[config.mk]
export PLATFORM = asap7
export DESIGN_NAME = karatsuba_34
export DESIGN_NICKNAME = d
export VERILOG_FILES = /design/src/rtl/karatsuba_34_pkg.sv /design/src/rtl/karatsuba_34_mul18.sv /design/src/rtl/karatsuba_34.sv
export SDC_FILE = /design/constraint.sdc
export NUM_CORES = 2
export LEC_CHECK = 0
export BUFFER_PORTS_ARGS = -buffer_cell BUFx3_ASAP7_75t_R
export CAP_MARGIN = 30
export CORE_MARGIN = 1.5
export CORE_UTILIZATION = 50
export CORNER = BC
export DETAILED_ROUTE_END_ITERATION = 10
export HOLD_SLACK_MARGIN = 3.0
export PLACE_DENSITY = 0.8
export SLEW_MARGIN = 15
export SYNTH_ARGS = -nofsm -noshare
export SYNTH_HDL_FRONTEND = slang
export SYNTH_SLANG_ARGS = --single-unit
[constraint.sdc]
# times in ps, capacitances in fF
create_clock -name clk -period 2100 [get_ports clk]
set_clock_uncertainty 20 [all_clocks]
set_input_delay 105 -clock clk [delete_from_list [all_inputs] [get_ports clk]]
set_output_delay 105 -clock clk [all_outputs]
set_load 2 [all_outputs]
[src/rtl/karatsuba_34_pkg.sv]
// Shared constants and FSM state type for the 34x34 Karatsuba multiplier.
//   HALF_W : width of one operand half (17)
//   SUM_W  : width of a half-sum with its carry kept (18)
//   IN_W   : operand width (34)
//   OUT_W  : product width (68)
//   PROD_W : width of the shared 18x18 multiplier result (36)
package karatsuba_34_pkg;

  localparam int unsigned HALF_W = 17;
  localparam int unsigned SUM_W  = 18;
  localparam int unsigned IN_W   = 34;
  localparam int unsigned OUT_W  = 68;
  localparam int unsigned PROD_W = 2 * SUM_W;

  typedef enum logic [2:0] {
    IDLE,
    CALC_LO,
    CALC_HI,
    CALC_MID,
    COMBINE
  } state_t;

endpackage

[src/rtl/karatsuba_34_mul18.sv]
// Combinational 18x18 -> 36-bit unsigned multiplier, time-shared by the
// three partial-product states of karatsuba_34.
//   a : multiplicand (18b, unsigned)
//   b : multiplier   (18b, unsigned)
//   p : product      (36b, unsigned)
module karatsuba_34_mul18
  import karatsuba_34_pkg::*;
(
  input  logic [SUM_W-1:0]  a,
  input  logic [SUM_W-1:0]  b,
  output logic [PROD_W-1:0] p
);

  assign p = {{SUM_W{1'b0}}, a} * {{SUM_W{1'b0}}, b};

endmodule

[src/rtl/karatsuba_34.sv]
// Unsigned 34x34 -> 68-bit multiplier, one level of Karatsuba on 17-bit
// halves. A single 18x18 multiplier is reused across CALC_LO, CALC_HI and
// CALC_MID; the result is assembled in COMBINE. Fixed latency: start sampled
// on edge N gives a one-cycle valid_out pulse after edge N+4.
// Optional build macro: KARATSUBA34_DEBUG_EN (simulation-only trace prints).
//   clk       : clock, rising edge
//   rst       : asynchronous active-high reset
//   start     : one-cycle request, A/B captured when idle
//   A, B      : 34-bit unsigned operands
//   P         : 68-bit product, held until the next completion
//   valid_out : one-cycle pulse when P has just been updated
module karatsuba_34
  import karatsuba_34_pkg::*;
(
  input  logic             clk,
  input  logic             rst,
  input  logic             start,
  input  logic [IN_W-1:0]  A,
  input  logic [IN_W-1:0]  B,
  output logic [OUT_W-1:0] P,
  output logic             valid_out
);

  state_t state, state_nxt;

  logic [IN_W-1:0]   a_r, b_r;
  logic [IN_W-1:0]   z0, z2;
  logic [PROD_W-1:0] z1;

  logic [HALF_W-1:0] a_lo, a_hi, b_lo, b_hi;
  logic [SUM_W-1:0]  sa, sb;
  logic [SUM_W-1:0]  op_a, op_b;
  logic [PROD_W-1:0] prod;
  logic [PROD_W-1:0] mid;
  logic [OUT_W-1:0]  result;

  assign a_lo = a_r[HALF_W-1:0];
  assign a_hi = a_r[IN_W-1:HALF_W];
  assign b_lo = b_r[HALF_W-1:0];
  assign b_hi = b_r[IN_W-1:HALF_W];

  // Half-sums keep their carry, so the middle product needs the full 18x18.
  assign sa = {1'b0, a_hi} + {1'b0, a_lo};
  assign sb = {1'b0, b_hi} + {1'b0, b_lo};

  always_comb begin
    op_a = '0;
    op_b = '0;
    case (state)
      CALC_LO:  begin op_a = {1'b0, a_lo}; op_b = {1'b0, b_lo}; end
      CALC_HI:  begin op_a = {1'b0, a_hi}; op_b = {1'b0, b_hi}; end
      CALC_MID: begin op_a = sa;           op_b = sb;           end
      default:  ;
    endcase
  end

  karatsuba_34_mul18 u_mul (
    .a (op_a),
    .b (op_b),
    .p (prod)
  );

  // z1 >= z0 + z2 always holds, so the subtraction never wraps.
  assign mid    = z1 - {2'b00, z2} - {2'b00, z0};
  assign result = {z2, {IN_W{1'b0}}}
                + {{(OUT_W-PROD_W-HALF_W){1'b0}}, mid, {HALF_W{1'b0}}}
                + {{IN_W{1'b0}}, z0};

  always_ff @(posedge clk or posedge rst) begin
    if (rst) state <= IDLE;
    else     state <= state_nxt;
  end

  always_comb begin
    state_nxt = state;
    case (state)
      IDLE:     if (start) state_nxt = CALC_LO;
      CALC_LO:  state_nxt = CALC_HI;
      CALC_HI:  state_nxt = CALC_MID;
      CALC_MID: state_nxt = COMBINE;
      COMBINE:  state_nxt = IDLE;
      default:  state_nxt = IDLE;
    endcase
  end

  always_ff @(posedge clk or posedge rst) begin
    if (rst) begin
      a_r       <= '0;
      b_r       <= '0;
      z0        <= '0;
      z2        <= '0;
      z1        <= '0;
      P         <= '0;
      valid_out <= 1'b0;
    end else begin
      valid_out <= 1'b0;
      case (state)
        IDLE: begin
          if (start) begin
            a_r <= A;
            b_r <= B;
          end
        end
        CALC_LO:  z0 <= prod[IN_W-1:0];
        CALC_HI:  z2 <= prod[IN_W-1:0];
        CALC_MID: z1 <= prod;
        COMBINE: begin
          P         <= result;
          valid_out <= 1'b1;
        end
        default: ;
      endcase
    end
  end

`ifdef KARATSUBA34_DEBUG_EN
  always_ff @(posedge clk) begin
    if (!rst && state == IDLE && start)
      $display("[karatsuba_34] capture A=%h B=%h a_hi=%h a_lo=%h b_hi=%h b_lo=%h sa=%h sb=%h",
               A, B, A[IN_W-1:HALF_W], A[HALF_W-1:0], B[IN_W-1:HALF_W], B[HALF_W-1:0],
               {1'b0, A[IN_W-1:HALF_W]} + {1'b0, A[HALF_W-1:0]},
               {1'b0, B[IN_W-1:HALF_W]} + {1'b0, B[HALF_W-1:0]});
    if (!rst && state == COMBINE)
      $display("[karatsuba_34] combine z0=%h z2=%h z1=%h mid=%h P=%h",
               z0, z2, z1, mid, result);
  end
`endif

endmodule

==> results by group <==
Place
  – Hpwl dp: 6428 um
  – Buffers on Ports: approximately 140
  – Cell Area, Placed: roughly 440 sq um
  – Final Wtd Congestion: between 0.6 and 0.7

GRT
  – First-pass GRT wire length: approximately 13000 um
  – Total grt overflow: 0
  – Largest net degree at the start of global routing: 74
  – Vias in the first global route: ~26000
  – GRT Resource Usage Total: 9.515%

Floorplan
  – Rows: roughly 110
  – IO Pins: 140
  – Die width: 31.86 um
  – Die Area: slightly above 0.001 sq mm
  – Initial cell density of the core: about half
  – Total core area: between 800 and 900 sq um
  – Die height: 31.86 um

Hold path
  – Hold Path Sink: P[61]$_DFFE_PP0P_
  – HP Class: reg2reg
  – Hold_sp: P[61]$_DFFE_PP0P_
  – Hold Crit Depth: 1

Logic synthesis
  – Synth Flop Type: DFFASRHQNx1
  – Syn. warnings: 1
  – Sequential area share after synthesis: between 20% and 30%
  – Mean Syn Cell Area: 0.1233 sq um
  – Cell taking the most area after synthesis: DFFASRHQNx1
  – Async set-reset flop share out of synthesis: 100.0%
  – Synth top area cells: DFFASRHQNx1 (22%), FAx1 (14%), AND2x2 (8.4%), XNOR2x2 (8.4%), INVx1 (6.5%)
  – Top-count cell post-synth: INVx1
  – Post-synth top cells: INVx1 (620), AND2x2 (400), FAx1 (280)
  – Synth Register Bits: approximately 240
  – Yosys top cell area share: around 22%
  – Cell Area, Synth: between 400 and 500 sq um
  – Post-Synthesis Cells: about 3400
  – Synth cell types: 47

Final layout
  – Final core utilization: 53.55%
  – Fraction of layout instances using a drive strength above 1: 38.95%
  – Post-layout instance area: between 400 and 500 sq um
  – Diodes inserted: 0
  – P&R area growth vs syn: 6.094%
  – Fin nets: 3967

Setup path
  – Top cell by count, worst path: FAx1
  – Crit path launch type: flip-flop
  – Worst path slowest cell: OR3x1
  – Largest stage delay, worst path: 102 ps
  – Reg-to-reg endpoint: z2[33]$_DFFE_PP0P_
  – Worst R2R Setup Slack: 877 ps
  – Crit. End Element: flip-flop
  – Arrival @ worst endpoint: about 1300 ps
  – Critical path's top delay family: simple AND/OR/NAND/NOR gates
  – Worst setup path class: reg2reg
  – R2R depth: 36
  – Worst setup path startpoint: state[0]$_DFFE_PP0P_
  – Crit path buf inv count: 7
  – CP max FO: 44
  – Origin of the critical flop-to-flop path: state[0]$_DFFE_PP0P_
  – CP Data Required Time: roughly 2100 ps

Clocking
  – Longest Clk Path Bufs: 3
  – Reg clk slew, reported paths: about 13 ps
  – CTS root buf: BUFx8
  – CTS Buf Count: 15
  – TritonCTS clock tree: built
  – CTS H-tree lvls: 1
  – Post-CTS setup buffers: 0
  – Clock Sinks: 244
  – Hold_buf cts: 0
  – Clock latency on the worst-skew pair: 68 ps
  – PostCTS Resize Cnt: 0

Timing
  – RSZ-0062 raised after global routing: false
  – Final hold vios: 0
  – Relative slew slack: between 30% and 40%
  – Post-layout minimum cycle time: 1223 ps
  – Max Fclk: 817.8 MHz
  – Max-slew violations: 0
  – Final Cycle Share: between 50% and 60%
  – Slew at the pin closest to its max-slew limit: about 220 ps
  – Setup total negative slack: 0 ps
  – Final setup viols: 0

Drt
  – Via density: between 7 and 8
  – Final ANT Viol Nets: 0
  – Vias: 27860
  – Wire per inst: between 2 and 2.5 um
  – Drt pass-1 iters: 6
  – DRC: 0
  – Total Wirelength: roughly 8000 um
  – 1st-iter DRT viols: slightly above 800

Flow run
  – MaxCap Viol Count: 0

Status
  – Status: finished clean
==> worst max-delay path by stage <==
stage,end,slack [ps],cells after the start
2_1_floorplan,z2[33]$_DFFE_PP0P_,1019,48
3_3_place_gp,z2[33]$_DFFE_PP0P_,902,36
3_5_place_dp,z2[33]$_DFFE_PP0P_,885,36
4_1_cts,z2[33]$_DFFE_PP0P_,880,36
5_1_grt,z2[33]$_DFFE_PP0P_,840,36
6_report,z2[33]$_DFFE_PP0P_,877,36
==> final cells by class <==
class / instances / area (sq um)
multi-input combinational: 2339 / 284.0
sequential: 244 / 92.50
clock inverter: 6 / 0.8748
tap: 266 / 7.757
clock buffer: 20 / 5.205
inverter: 620 / 27.18
timing repair buffer: 152 / 13.76
tie: 244 / 10.67
fill: 4133 / 383.3
==> stage by stage <==
step | hold WS, ps | cells | worst slack, ps
CTS | 18.46 | 3890 | 879.7
global placement | 18.13 | 3863 | 901.5
floorplan | 16.87 | 3622 | 1019
finish | 18.43 | 3891 | 877.2
detailed placement | 18.33 | 3864 | 884.8
global route | 19.74 | 3891 | 839.6
==> cell usage in the layout (no fill, tap or decap), types with 4 or more instances in the layout <==
cell type | Yosys | layout
AO21x1 | 143 | 143
BUFx8 | 0 | 6
AO32x1 | 16 | 16
OR3x1 | 56 | 54
TIEHIx1 | 1 | 244
FAx1 | 280 | 280
AND3x1 | 82 | 82
OA31x2 | 4 | 4
MAJx2 | 118 | 118
AO21x2 | 7 | 7
AO22x1 | 12 | 12
OR4x1 | 12 | 12
OAI21x1 | 27 | 27
INVx1 | 620 | 617
NAND2x1 | 231 | 231
AO221x1 | 17 | 17
AND2x2 | 400 | 400
AOI221x1 | 4 | 4
AOI21x1 | 64 | 64
OAI22x1 | 23 | 23
XOR2x2 | 117 | 117
BUFx16f | 0 | 14
NOR2x1 | 83 | 83
AO31x2 | 4 | 4
XNOR2x1 | 7 | 7
BUFx3 | 3 | 150
OR5x1 | 10 | 10
AOI211x1 | 10 | 10
NOR3x1 | 8 | 8
OA22x2 | 16 | 16
OR2x2 | 82 | 82
XNOR2x2 | 217 | 217
DFFASRHQNx1 | 244 | 244
OA21x2 | 220 | 220
AOI22x1 | 5 | 5
AND4x1 | 17 | 17
OA211x2 | 34 | 34
==> state kept, by name, indices dropped and copies added (netlist names) <==
register	cells
P	68
z1	36
a_r	34
b_r	34
z0	34
z2	34
state	3
valid_out	1
==> kinds of logic (layout without fill, tap and decap cells) <==
family                     after synthesis  in the layout  share of synthesized area, %
and+or+nand+nor                        985            985                         21.06
other                                    1            244                       0.01050
buffers and inverters                  795            798                         9.622
DFF                                    244            244                         22.20
adders and majority gates              398            398                         17.44
xor gates and xnor gates               343            343                         13.24
AOI/OAI and AO/OA                      613            613                         16.43
==> per-layer routing <==
layer | wire, um | vias to the layer above | track usage, %
M7 | 0 | - | 0
M1 | - | 10190 | -
M5 | 170 | 2 | 1.295
M4 | 913 | 134 | 1.896
M2 | 2856 | 15890 | 23.37
M3 | 4039 | 1655 | 19.71
M6 | 0 | 0 | 0
Power is not shown: default switching activity piles up to over one toggle a cycle in this logic, so the estimate is an artifact.
